`src/rtl/ex_pkg.sv`:
```
// Shared types and constants for the EX issue stage.
// Optional forwarding is enabled by defining EX_FORWARD_EN.
package ex_pkg;

    localparam logic [3:0] ALU_ADD  = 4'd0;
    localparam logic [3:0] ALU_SUB  = 4'd1;
    localparam logic [3:0] ALU_AND  = 4'd2;
    localparam logic [3:0] ALU_OR   = 4'd3;
    localparam logic [3:0] ALU_XOR  = 4'd4;
    localparam logic [3:0] ALU_SLT  = 4'd5;
    localparam logic [3:0] ALU_SLTU = 4'd6;
    localparam logic [3:0] ALU_SLL  = 4'd7;
    localparam logic [3:0] ALU_SRL  = 4'd8;
    localparam logic [3:0] ALU_SRA  = 4'd9;

    localparam logic OPA_RS1 = 1'b0;
    localparam logic OPA_PC  = 1'b1;
    localparam logic OPB_RS2 = 1'b0;
    localparam logic OPB_IMM = 1'b1;

`ifdef EX_FORWARD_EN
    localparam bit FWD_EN = 1'b1;
`else
    // Forwarding ports stay wired but every hit is masked off.
    localparam bit FWD_EN = 1'b0;
`endif

    typedef enum logic [1:0] {
        FWD_NONE = 2'd0,
        FWD_MEM  = 2'd1,
        FWD_WB   = 2'd2
    } fwd_sel_e;

    typedef struct packed {
        logic        valid;
        logic [31:0] pc;
        logic [31:0] rs1_data;
        logic [31:0] rs2_data;
        logic [31:0] imm;
        logic [4:0]  rs1_addr;
        logic [4:0]  rs2_addr;
        logic [4:0]  rd_addr;
        logic [3:0]  alu_op;
        logic        opa_sel;
        logic        opb_sel;
        logic        rd_wren;
    } ex_regs_t;

endpackage

```
`src/rtl/ex_fwd_mux.sv`:
```
// Hit detection and MEM > WB > register priority select for one source operand.
// Hits are only honoured when EX_FORWARD_EN is defined (see ex_pkg::FWD_EN).
module ex_fwd_mux
    import ex_pkg::*;
(
    input  logic [4:0]  src_addr,
    input  logic [31:0] reg_data,
    input  logic        mem_valid,
    input  logic        mem_rd_wren,
    input  logic [4:0]  mem_rd_addr,
    input  logic [31:0] mem_rd_data,
    input  logic        wb_valid,
    input  logic        wb_rd_wren,
    input  logic [4:0]  wb_rd_addr,
    input  logic [31:0] wb_rd_data,
    output logic [31:0] fwd_data,
    output logic        wb_hit
);
    logic     mem_hit;
    fwd_sel_e sel;

    // x0 is never forwarded; it always reads as the registered zero.
    assign mem_hit = FWD_EN && mem_valid && mem_rd_wren
                     && (mem_rd_addr == src_addr) && (src_addr != 5'd0);
    assign wb_hit  = FWD_EN && wb_valid && wb_rd_wren
                     && (wb_rd_addr == src_addr) && (src_addr != 5'd0);

    always_comb begin
        sel = FWD_NONE;
        if (mem_hit)     sel = FWD_MEM;
        else if (wb_hit) sel = FWD_WB;
    end

    always_comb begin
        fwd_data = reg_data;
        case (sel)
            FWD_MEM: fwd_data = mem_rd_data;
            FWD_WB:  fwd_data = wb_rd_data;
            default: fwd_data = reg_data;
        endcase
    end

endmodule

```
`src/rtl/ex_issue_stage.sv`:
```
// ID/EX pipeline register with operand forwarding, stall and flush.
// Define EX_FORWARD_EN to enable MEM/WB forwarding and stall refresh.
module ex_issue_stage
    import ex_pkg::*;
(
    input  logic        i_clk,
    input  logic        i_reset,
    input  logic        i_id_valid,
    input  logic [31:0] i_id_pc,
    input  logic [31:0] i_id_rs1_data,
    input  logic [31:0] i_id_rs2_data,
    input  logic [31:0] i_id_imm,
    input  logic [4:0]  i_id_rs1_addr,
    input  logic [4:0]  i_id_rs2_addr,
    input  logic [4:0]  i_id_rd_addr,
    input  logic [3:0]  i_id_alu_op,
    input  logic        i_id_opa_sel,
    input  logic        i_id_opb_sel,
    input  logic        i_id_rd_wren,
    input  logic        i_stall,
    input  logic        i_flush,
    input  logic        i_mem_valid,
    input  logic        i_mem_rd_wren,
    input  logic [4:0]  i_mem_rd_addr,
    input  logic [31:0] i_mem_rd_data,
    input  logic        i_wb_valid,
    input  logic        i_wb_rd_wren,
    input  logic [4:0]  i_wb_rd_addr,
    input  logic [31:0] i_wb_rd_data,
    output logic [31:0] o_operand_a,
    output logic [31:0] o_operand_b,
    output logic [3:0]  o_alu_op,
    output logic        o_ex_valid,
    output logic [31:0] o_ex_pc,
    output logic [4:0]  o_ex_rd_addr,
    output logic        o_ex_rd_wren,
    output logic [31:0] o_ex_rs2_data
);
    ex_regs_t    q;
    logic [31:0] fwd_rs1, fwd_rs2;
    logic        wb_hit_rs1, wb_hit_rs2;

    ex_fwd_mux u_fwd_rs1 (
        .src_addr(q.rs1_addr), .reg_data(q.rs1_data),
        .mem_valid(i_mem_valid), .mem_rd_wren(i_mem_rd_wren),
        .mem_rd_addr(i_mem_rd_addr), .mem_rd_data(i_mem_rd_data),
        .wb_valid(i_wb_valid), .wb_rd_wren(i_wb_rd_wren),
        .wb_rd_addr(i_wb_rd_addr), .wb_rd_data(i_wb_rd_data),
        .fwd_data(fwd_rs1), .wb_hit(wb_hit_rs1)
    );

    ex_fwd_mux u_fwd_rs2 (
        .src_addr(q.rs2_addr), .reg_data(q.rs2_data),
        .mem_valid(i_mem_valid), .mem_rd_wren(i_mem_rd_wren),
        .mem_rd_addr(i_mem_rd_addr), .mem_rd_data(i_mem_rd_data),
        .wb_valid(i_wb_valid), .wb_rd_wren(i_wb_rd_wren),
        .wb_rd_addr(i_wb_rd_addr), .wb_rd_data(i_wb_rd_data),
        .fwd_data(fwd_rs2), .wb_hit(wb_hit_rs2)
    );

    always_ff @(posedge i_clk or negedge i_reset) begin
        if (!i_reset) begin
            q <= '0;
        end else if (i_flush) begin
            q.valid <= 1'b0;
        end else if (i_stall) begin
            // A producer retiring from WB during the stall would otherwise be lost.
            if (wb_hit_rs1) q.rs1_data <= i_wb_rd_data;
            if (wb_hit_rs2) q.rs2_data <= i_wb_rd_data;
        end else begin
            q.valid    <= i_id_valid;
            q.pc       <= i_id_pc;
            q.rs1_data <= i_id_rs1_data;
            q.rs2_data <= i_id_rs2_data;
            q.imm      <= i_id_imm;
            q.rs1_addr <= i_id_rs1_addr;
            q.rs2_addr <= i_id_rs2_addr;
            q.rd_addr  <= i_id_rd_addr;
            q.alu_op   <= i_id_alu_op;
            q.opa_sel  <= i_id_opa_sel;
            q.opb_sel  <= i_id_opb_sel;
            q.rd_wren  <= i_id_rd_wren;
        end
    end

    assign o_operand_a   = (q.opa_sel == OPA_PC)  ? q.pc  : fwd_rs1;
    assign o_operand_b   = (q.opb_sel == OPB_IMM) ? q.imm : fwd_rs2;
    assign o_ex_rs2_data = fwd_rs2;
    assign o_alu_op      = q.alu_op;
    assign o_ex_valid    = q.valid;
    assign o_ex_pc       = q.pc;
    assign o_ex_rd_addr  = q.rd_addr;
    assign o_ex_rd_wren  = q.rd_wren & q.valid;

endmodule

```
`config.mk`:
```
export PLATFORM = ihp-sg13g2
export DESIGN_NAME = ex_issue_stage
export DESIGN_NICKNAME = d
export VERILOG_FILES = /design/src/rtl/ex_pkg.sv /design/src/rtl/ex_fwd_mux.sv /design/src/rtl/ex_issue_stage.sv
export SDC_FILE = /design/constraint.sdc
export NUM_CORES = 1
export LEC_CHECK = 0
export BUFFER_PORTS_ARGS = -buffer_cell sg13g2_buf_2
export CORE_ASPECT_RATIO = 1.2
export CORE_MARGIN = 20
export CORE_UTILIZATION = 45
export DETAILED_ROUTE_END_ITERATION = 10
export HOLD_SLACK_MARGIN = 0.08
export PLACE_DENSITY_LB_ADDON = 0.1
export SKIP_LAST_GASP = 1
export SLEW_MARGIN = 5
export SYNTH_ARGS = -nofsm -noshare
export SYNTH_HDL_FRONTEND = slang
export SYNTH_SLANG_ARGS = --single-unit
```
`constraint.sdc`:
```
create_clock -name i_clk -period 1.11 [get_ports i_clk]
set_clock_uncertainty 0.15 [all_clocks]
set_input_delay 0.0555 -clock i_clk [delete_from_list [all_inputs] [get_ports i_clk]]
set_output_delay 0.0555 -clock i_clk [all_outputs]
set_load 0.05 [all_outputs]
```
-- Word level (Yosys, flattened, before mapping)
Index checks and enable logic that the tools add are counted.
- eq/ne operators: 1
- multiplexer cells: 5
- bitwise logic cells: 3
- reduce and logical (&&, ||, !) cells: 1
- operator list (kind ; number):
    32-bit two-way mux ; 2
    64-bit two-way mux ; 1
    33-bit two-way mux ; 1
    2-bit by 1-bit inequality test with 1-bit output, second input constant ; 1
    1-bit NOT ; 2
    2-bit AND reduction ; 1
    1-bit AND ; 1
    1-bit two-way mux ; 1
- flip-flop bits (word level): 141
- input port bits: 233
- output and inout port bits: 139
- word-level logic and storage cells: 20

-- Depth between registers and ports, before layout
Gate-level depths: netlist of the first run.
- depth in word-level cells: 2
- depth in mapped cells: 5
- depth with buffers taken out: 2

-- Hierarchy
Synthesis of the first run repeated with hierarchy kept, for this count alone.
- cells, all modules: 696
- area, all modules: 14093.0 um2
- modules (own cells, without submodules) (module ; times used ; cells each ; area an instance (um2) ; seq. area each (um2)):
    ex_issue_stage ; 1 ; 628 ; 13599.5 ; 7397.3
    ex_fwd_mux ; 2 ; 34 ; 246.8 ; 0.0

-- Worst setup path before layout of the first run
No wires, ideal clock.
- kind: reg-to-output
- start: reg q[1] (netlist name)
- end: out o_operand_b[20]
- arrival: 0.695 ns
- data required time: 0.905 ns
- setup slack: 0.210 ns
- cell stages (with the launch flop): 4
- buffers on the path: 2
- path through: dfrbpq_1 -> buf_4 -> buf_2 -> mux2_1
- longest elaborated chain between the ends: 1
- ends and longest elaborated chain (item ; line ; text):
    from (decl) ; ex_issue_stage.sv:39 ; ex_regs_t q;
    32-bit two-way mux ; ex_issue_stage.sv:87 ; assign o_operand_b = (q.opb_sel == OPB_IMM) ? q.imm : fwd_rs2;
    to (decl) ; ex_issue_stage.sv:31 ; output logic [31:0] o_operand_b,
Every way passes these cells.

-- Final worst setup path of the first run
- start: reg q[1] (netlist name)
- end: out o_operand_b[19]
The elaborated chain is that of the path after synthesis.

==> results of run 1 <==
-- logic make-up (layout without fill, tap and decap cells) --
group | count (synthesis) | after routing | synth area share, %
AND/OR/NAND/NOR | 4 | 4 | 0.305
buffers and inverters | 97 | 602 | 10.5
flip-flops | 141 | 141 | 58.0
AO/OA/AOI/OAI | 1 | 1 | 0.0762
multiplexers | 204 | 204 | 31.1
-- critical path: cells and delay by family, from the launching register on --
| kind | cells | cell delay [ns] |
|---|---|---|
| buffers and inverters | 3 | 0.30 |
| flip-flops | 1 | 0.20 |
| multiplexers | 1 | 0.17 |
-- state kept, by name (all words and copies together) (netlist names) --
name	flops
q	99
o_ex_rd_addr	5
o_alu_op	4
o_ex_valid	1
o_ex_pc	32
-- cell type report --
type                       instances  area, sq um
fill                             886         6170
multi-input combinational        209         3750
clock buffer                      49         1500
timing repair buffer             540         7390
sequential                       141         6910
clock inverter                    13         70.8
-- how the worst min path moves through the flow --
stage                     cells after the start               from  slack [ns]          to
after floorplan                               1            i_flush       -0.04  o_ex_valid
after global placement                        2            i_flush        0.03  o_ex_valid
after detailed placement                      2            i_flush        0.04  o_ex_valid
after CTS                                     2       i_id_imm[25]       -0.27       q[47]
after global routing                          3  i_id_rs2_data[25]        0.08       q[79]
final                                         3  i_id_rs1_data[10]        0.09       q[96]
-- through the flow --
stage	util, %	hold WS, ns
after floorplan	-	-0.0418
after global placement	54.6	0.0343
after detailed placement	54.7	0.0386
after CTS	73.4	-0.268
after global routing	76.1	0.0768
final	76.1	0.0944
-- synth_stat cells --
library cell / n
mux2_1: 204
dfrbpq_1: 141
buf_1: 73
buf_16: 11
buf_4: 6
buf_8: 5
buf_2: 2
a21oi_1: 1
and2_1: 1
nand2_1: 1
nand2b_1: 1
nor2_2: 1
-- layer usage --
layer	global-route usage, %	wire length (microns)
Metal5	0	0
Metal4	0.151	634
Metal3	15.1	13700
Metal2	26.8	18500
-- where the power goes --
part,internal [uW],switching [uW],total (uW)
logic,2360,2480,4840
registers,7680,321,8000
clock network,4300,1870,6170
total,14300,4670,19000
-- cells in the final DEF (no fill, tap or decap) --
master	netlist	final
nand2_1	1	1
nor2_2	1	1
mux2_2	0	3
a21oi_1	1	1
dlygate4sd3_1	0	180
buf_2	2	233
dfrbpq_1	141	139
buf_1	73	27
inv_1	0	13
buf_4	6	46
nand2b_1	1	1
buf_8	5	78
mux2_1	204	201
and2_1	1	1
dfrbpq_2	0	2
buf_16	11	25
-- repair_timing --
item	CTS	global route
setup endpoints to repair	64	75
endpoints found under the hold margin	172	61
resized for setup	101	36
setup buffers	5	4
pin swaps	0	1
hold buffers	155	25
==> results.ini, run 1 <==
[setup_path]
r2r_cells=3
rr_startpoint=o_ex_valid
endpoint_kind=primary output
cp.required_ns=0.90
rrSetupSlack_ns=0.10
endpoint=o_operand_b[19]
critPathMaxFanout=8
critPathLaunchType=flip-flop
cpMaxStageDelayCell=dfrbpq_2
r2r-end=o_ex_valid
max_stage_delay_ns=0.20
crit_path_start=q[1]
crit_arrival_ns=1.04
crit_top_cell=buf_8
critical_path_class=flip-flop to primary output
path_cells=buf_8, buf_8, mux2_1, buf_4

[clock_network]
insertion_delay_ns=0.36
clockBufferDepth=3
clkTransAtPathRegs_ns=0.03
cts_max_level=5
cts_root_buf=buf_8
cts_made_buffers=49
cts_tree=done
cts.sinks=141

[hold_path]
min_path_type=input port to flip-flop

[route]
num_vias=5218
drt-total-wl_mm=32.8
routedWlPerCell_microns=34.5
dr.first_iter.drc_count=215
via_per_inst=5.48
postRouteAntennaNets=0
dr.pass1.iters=4
drcViolationCount=0

[timing]
rsz0062_at_grt=true
drv_fanout=1
report.final.slew_viol_count=0
final-setup-viol-count=75
fmax_mhz=800
fin_crit_sh_pct=113
period_minus_slack_ns=1.25
tns_ns=-7.27
worst_pin_slew_ns=0.248
max_slew_margin_pct=90.1
worst_slack_ns=-0.140
finalHoldViolations=0

[run_status]
violations=max-fanout violations, negative setup slack
status=complete, but fails checks

[floorplan]
die_width_microns=188
die_area_sq_um=41100
num_io_pins=372
tap_cells=0
start_util_pct=46.2
core-area_sq_um=25800
rows=46
die_h_microns=218

[grt]
grt_pass1_vias=5676
grt_max_degree=17
antenna_found_initial=0
track_usage_pct=10.2
grt_pass1_wl_mm=46.6
grt-ovfl-total=0

[finish]
nets=1174
final_cells=952
stdcell_area_sq_um=19600
layout-drive-gt1-share_pct=40.8
n_antenna_cell=0
syn_to_final_growth_pct=64.8

[pwr]
power_uw=19000
power.density_nw_per_um2=969
irDropWorstVdd_uv=18300
leakage_uw=0.651

[yosys]
synth.net_count=680
netlist-cell-type-count=12
synth_area_leaders=dfrbpq_1 (58%), mux2_1 (31%), buf_1 (4.4%)
avgSynthCellArea_sq_um=26.6
ys_warn_count=1
syn-instance-count=447
yosysTopAreaCell=dfrbpq_1
yosys.area.top_type_share_pct=58.0
syn_area_sq_um=11900
synth_seq_cells=141
synth_seq_area_share_pct=58.0

[placed_design]
place_hpwl_mm=21.4
dp.cells=703
gp_congestion=0.612
place_ws_ns=-0.00280
place.port_buffers=283
placed_area_sq_um=14100

[flow_run]
cap_violations=0

(Power assumes the default switching activity.)
==> inputs of run 2 (changes only) <==
--- a/config.mk
+++ b/config.mk
@@ -10,8 +10,9 @@
 export CORE_MARGIN = 20
 export CORE_UTILIZATION = 45
 export DETAILED_ROUTE_END_ITERATION = 10
+export GPL_ROUTABILITY_DRIVEN = 1
 export HOLD_SLACK_MARGIN = 0.08
-export PLACE_DENSITY_LB_ADDON = 0.1
+export PLACE_DENSITY_LB_ADDON = 0.12
 export SKIP_LAST_GASP = 1
 export SLEW_MARGIN = 5
 export SYNTH_ARGS = -nofsm -noshare
==> run 2 against run 1 <==
  * The run ends with negative hold slack, max-fanout violations, negative setup slack unresolved
  * Setup slack lost 0.014 ns
  * Sequential cell count is the same
  * Sequential share of layout area shrank 0.51 points
  * Clock power is essentially flat
  * Wire length grew 5.4%
  * Highest routed layer unchanged
==> results.ini, run 2 (synthesis gave the netlist of run 1 again) <==
[run_status]
status=complete, but fails checks
violations=negative hold slack, max-fanout violations, negative setup slack

[placed_design]
place_hpwl_mm=21.4  ; +0.22%
dp.cells=707  ; +0.57%
place.port_buffers=283  ; unchanged
gp_congestion=0.606  ; -0.90%
place_ws_ns=-0.130  ; -0.128 ns

[finish]
n_antenna_cell=0  ; unchanged
final_cells=980  ; +2.9%
largest_reg_flops=99  ; unchanged
syn_to_final_growth_pct=67.3
final_cell_mix=buf_2 (237), mux2_1 (202), dlygate4sd3_1 (199), dfrbpq_1 (139), buf_8 (80)
fill_cells=820  ; -7.4%
top_register=q
final_common_cell=buf_2
layout-drive-gt1-share_pct=40.1  ; -0.65 points
final_core_util_pct=77.2  ; +1.1 points
nets=1202  ; +2.4%

[setup_path]
rr_startpoint=o_ex_valid
critPathMaxFanout=8  ; unchanged
cp.required_ns=0.90  ; about the same
crit_path_start=q[2]
endpoint_kind=primary output
path_cells=buf_8, buf_16, mux2_1, buf_4
crit_arrival_ns=1.06  ; +0.02 ns
max_stage_delay_ns=0.20  ; about the same
critPathTopFamily=buffers and inverters
critPathLaunchType=flip-flop
worst-path-buf-inv=3  ; unchanged
cpMaxStageDelayCell=dfrbpq_2
critical_path_class=flip-flop to primary output

[clock_network]
cts_root_buf=buf_8
cts_max_level=5  ; unchanged
clockBufferDepth=3  ; unchanged
cts.sinks=141  ; unchanged
clkTransAtPathRegs_ns=0.03  ; about the same
cts_tree=done
cts_made_buffers=49  ; unchanged
insertion_delay_ns=0.37  ; about the same

[route]
drt-metal2-wl_mm=20.1  ; +8.8%
dr_wl_metal3_mm=14.0  ; +2.7%
postRouteAntennaNets=0  ; unchanged
top_layer=Metal4
dr.pass1.iters=4  ; unchanged
dr.first_iter.drc_count=306  ; +42%
via_per_inst=5.53  ; +0.88%
drcViolationCount=0  ; unchanged
num_vias=5419  ; +3.9%
routedWlPerCell_microns=35.3  ; +2.4%
drt-total-wl_mm=34.6  ; +5.4%
wl_metal4_microns=423  ; -33%

[timing]
finalHoldViolations=5  ; +5
hold_slack_ns=-0.00698  ; -0.101 ns
fmax_mhz=791  ; -1.1%
period_minus_slack_ns=1.26  ; +0.0137 ns
max_slew_margin_pct=90.0  ; about the same
worst_pin_slew_ns=0.250  ; +0.00151 ns
report.final.slew_viol_count=0  ; unchanged
worst_slack_ns=-0.154  ; -0.0137 ns
drv_fanout=1  ; unchanged
tns_ns=-7.50  ; -0.227 ns
rsz0062_at_grt=true
final-setup-viol-count=64  ; -15%
fin_crit_sh_pct=114  ; +1.2 points

[floorplan]
die_area_sq_um=41100  ; unchanged
tap_cells=0  ; unchanged
die_width_microns=188  ; unchanged
core-area_sq_um=25800  ; unchanged
die_h_microns=218  ; unchanged
start_util_pct=46.2  ; unchanged
num_io_pins=372  ; unchanged
rows=46  ; unchanged

[pwr]
pwr-share-clk_pct=32.5  ; about the same
power.density_nw_per_um2=957  ; -1.2%
p_comb_share_pct=25.4  ; about the same
irDropWorstVdd_uv=8540  ; -53%
cell_internal_pwr_uw=14300  ; about the same
p_sw_uw=4720  ; +1.1%
p_sw_share_pct=24.8  ; +0.22 points
power_frac_seq_pct=42.1  ; about the same
leakage_uw=0.647  ; -0.65%
power_uw=19100  ; +0.24%

[flow_run]
cap_violations=0  ; unchanged

[hold_path]
worstHoldStart=i_stall
min_path_type=input port to flip-flop

[grt]
grt-ovfl-total=0  ; unchanged
antenna_found_initial=0  ; unchanged
track_usage_pct=10.2  ; about the same
grt_max_degree=17  ; unchanged
grt_pass1_wl_mm=46.2  ; -0.73%
grt_pass1_vias=5754  ; +1.4%

==> run 2: repair_timing <==
| action | CTS | global route |
|---|---|---|
| hold buffers | 157 | 42 |
| setup endpoints to repair | 64 | 80 |
| hold endpoints to repair | 214 | 130 |
| setup buffers | 5 | 8 |
| pin swaps | 0 | 1 |
| resized for setup | 80 | 43 |
==> run 2: final timing paths <==
check                                 endpoint  slack [ns]  cells past startpoint
worst max register to register      o_ex_valid        0.13                      3
min in group asynchronous                q[91]        0.15                      2
worst min register to register          q[113]        0.16                      1
worst min-delay path                     q[28]      -0.007                      5
worst max-delay path            o_operand_a[1]       -0.15                      4
max in group asynchronous          o_ex_pc[11]        0.24                      4
==> run 2: power by group through the flow <==
stage | combinational, uW | clock (uW) | sequential, uW
finish | 4840 | 6190 | 8020
global route | 5010 | 6500 | 8080
CTS | 4380 | 6180 | 8000
detailed placement | 3700 | 0 | 8030
global placement | 3680 | 0 | 8000
floorplan | 2740 | 0 | 7900
==> run 2: layout make-up <==
cell class	count	area, sq um	share of cell area, %
clock buffers	49	1500	7.55
clock inverters	13	70.8	0.355
multi-input cells	209	3750	18.8
flip-flops and latches	141	6910	34.7
repair buffers	568	7680	38.6
==> run 2: per-layer routing <==
layer / vias up / global-route usage [%]
Metal1: 2689 / -
Metal5: - / 0
Metal3: 89 / 15.2
Metal2: 2641 / 26.8
Metal4: 0 / 0.0324
==> run 2: worst register-to-register path: stages, from the launching register on <==
cell and delay, ns:
dfrbpq_1 0.19, nand2_1 0.06, a21oi_1 0.07, dlygate4sd3_1 0.39
==> run 2: stage by stage <==
stage	hold slack, ns	instance area (sq um)
4_1_cts	-0.282	18800
5_1_grt	-0.00336	19900
3_5_place_dp	0.0348	14200
3_3_place_gp	0.0320	14100
6_report	-0.00698	19900
2_1_floorplan	-0.0418	11900
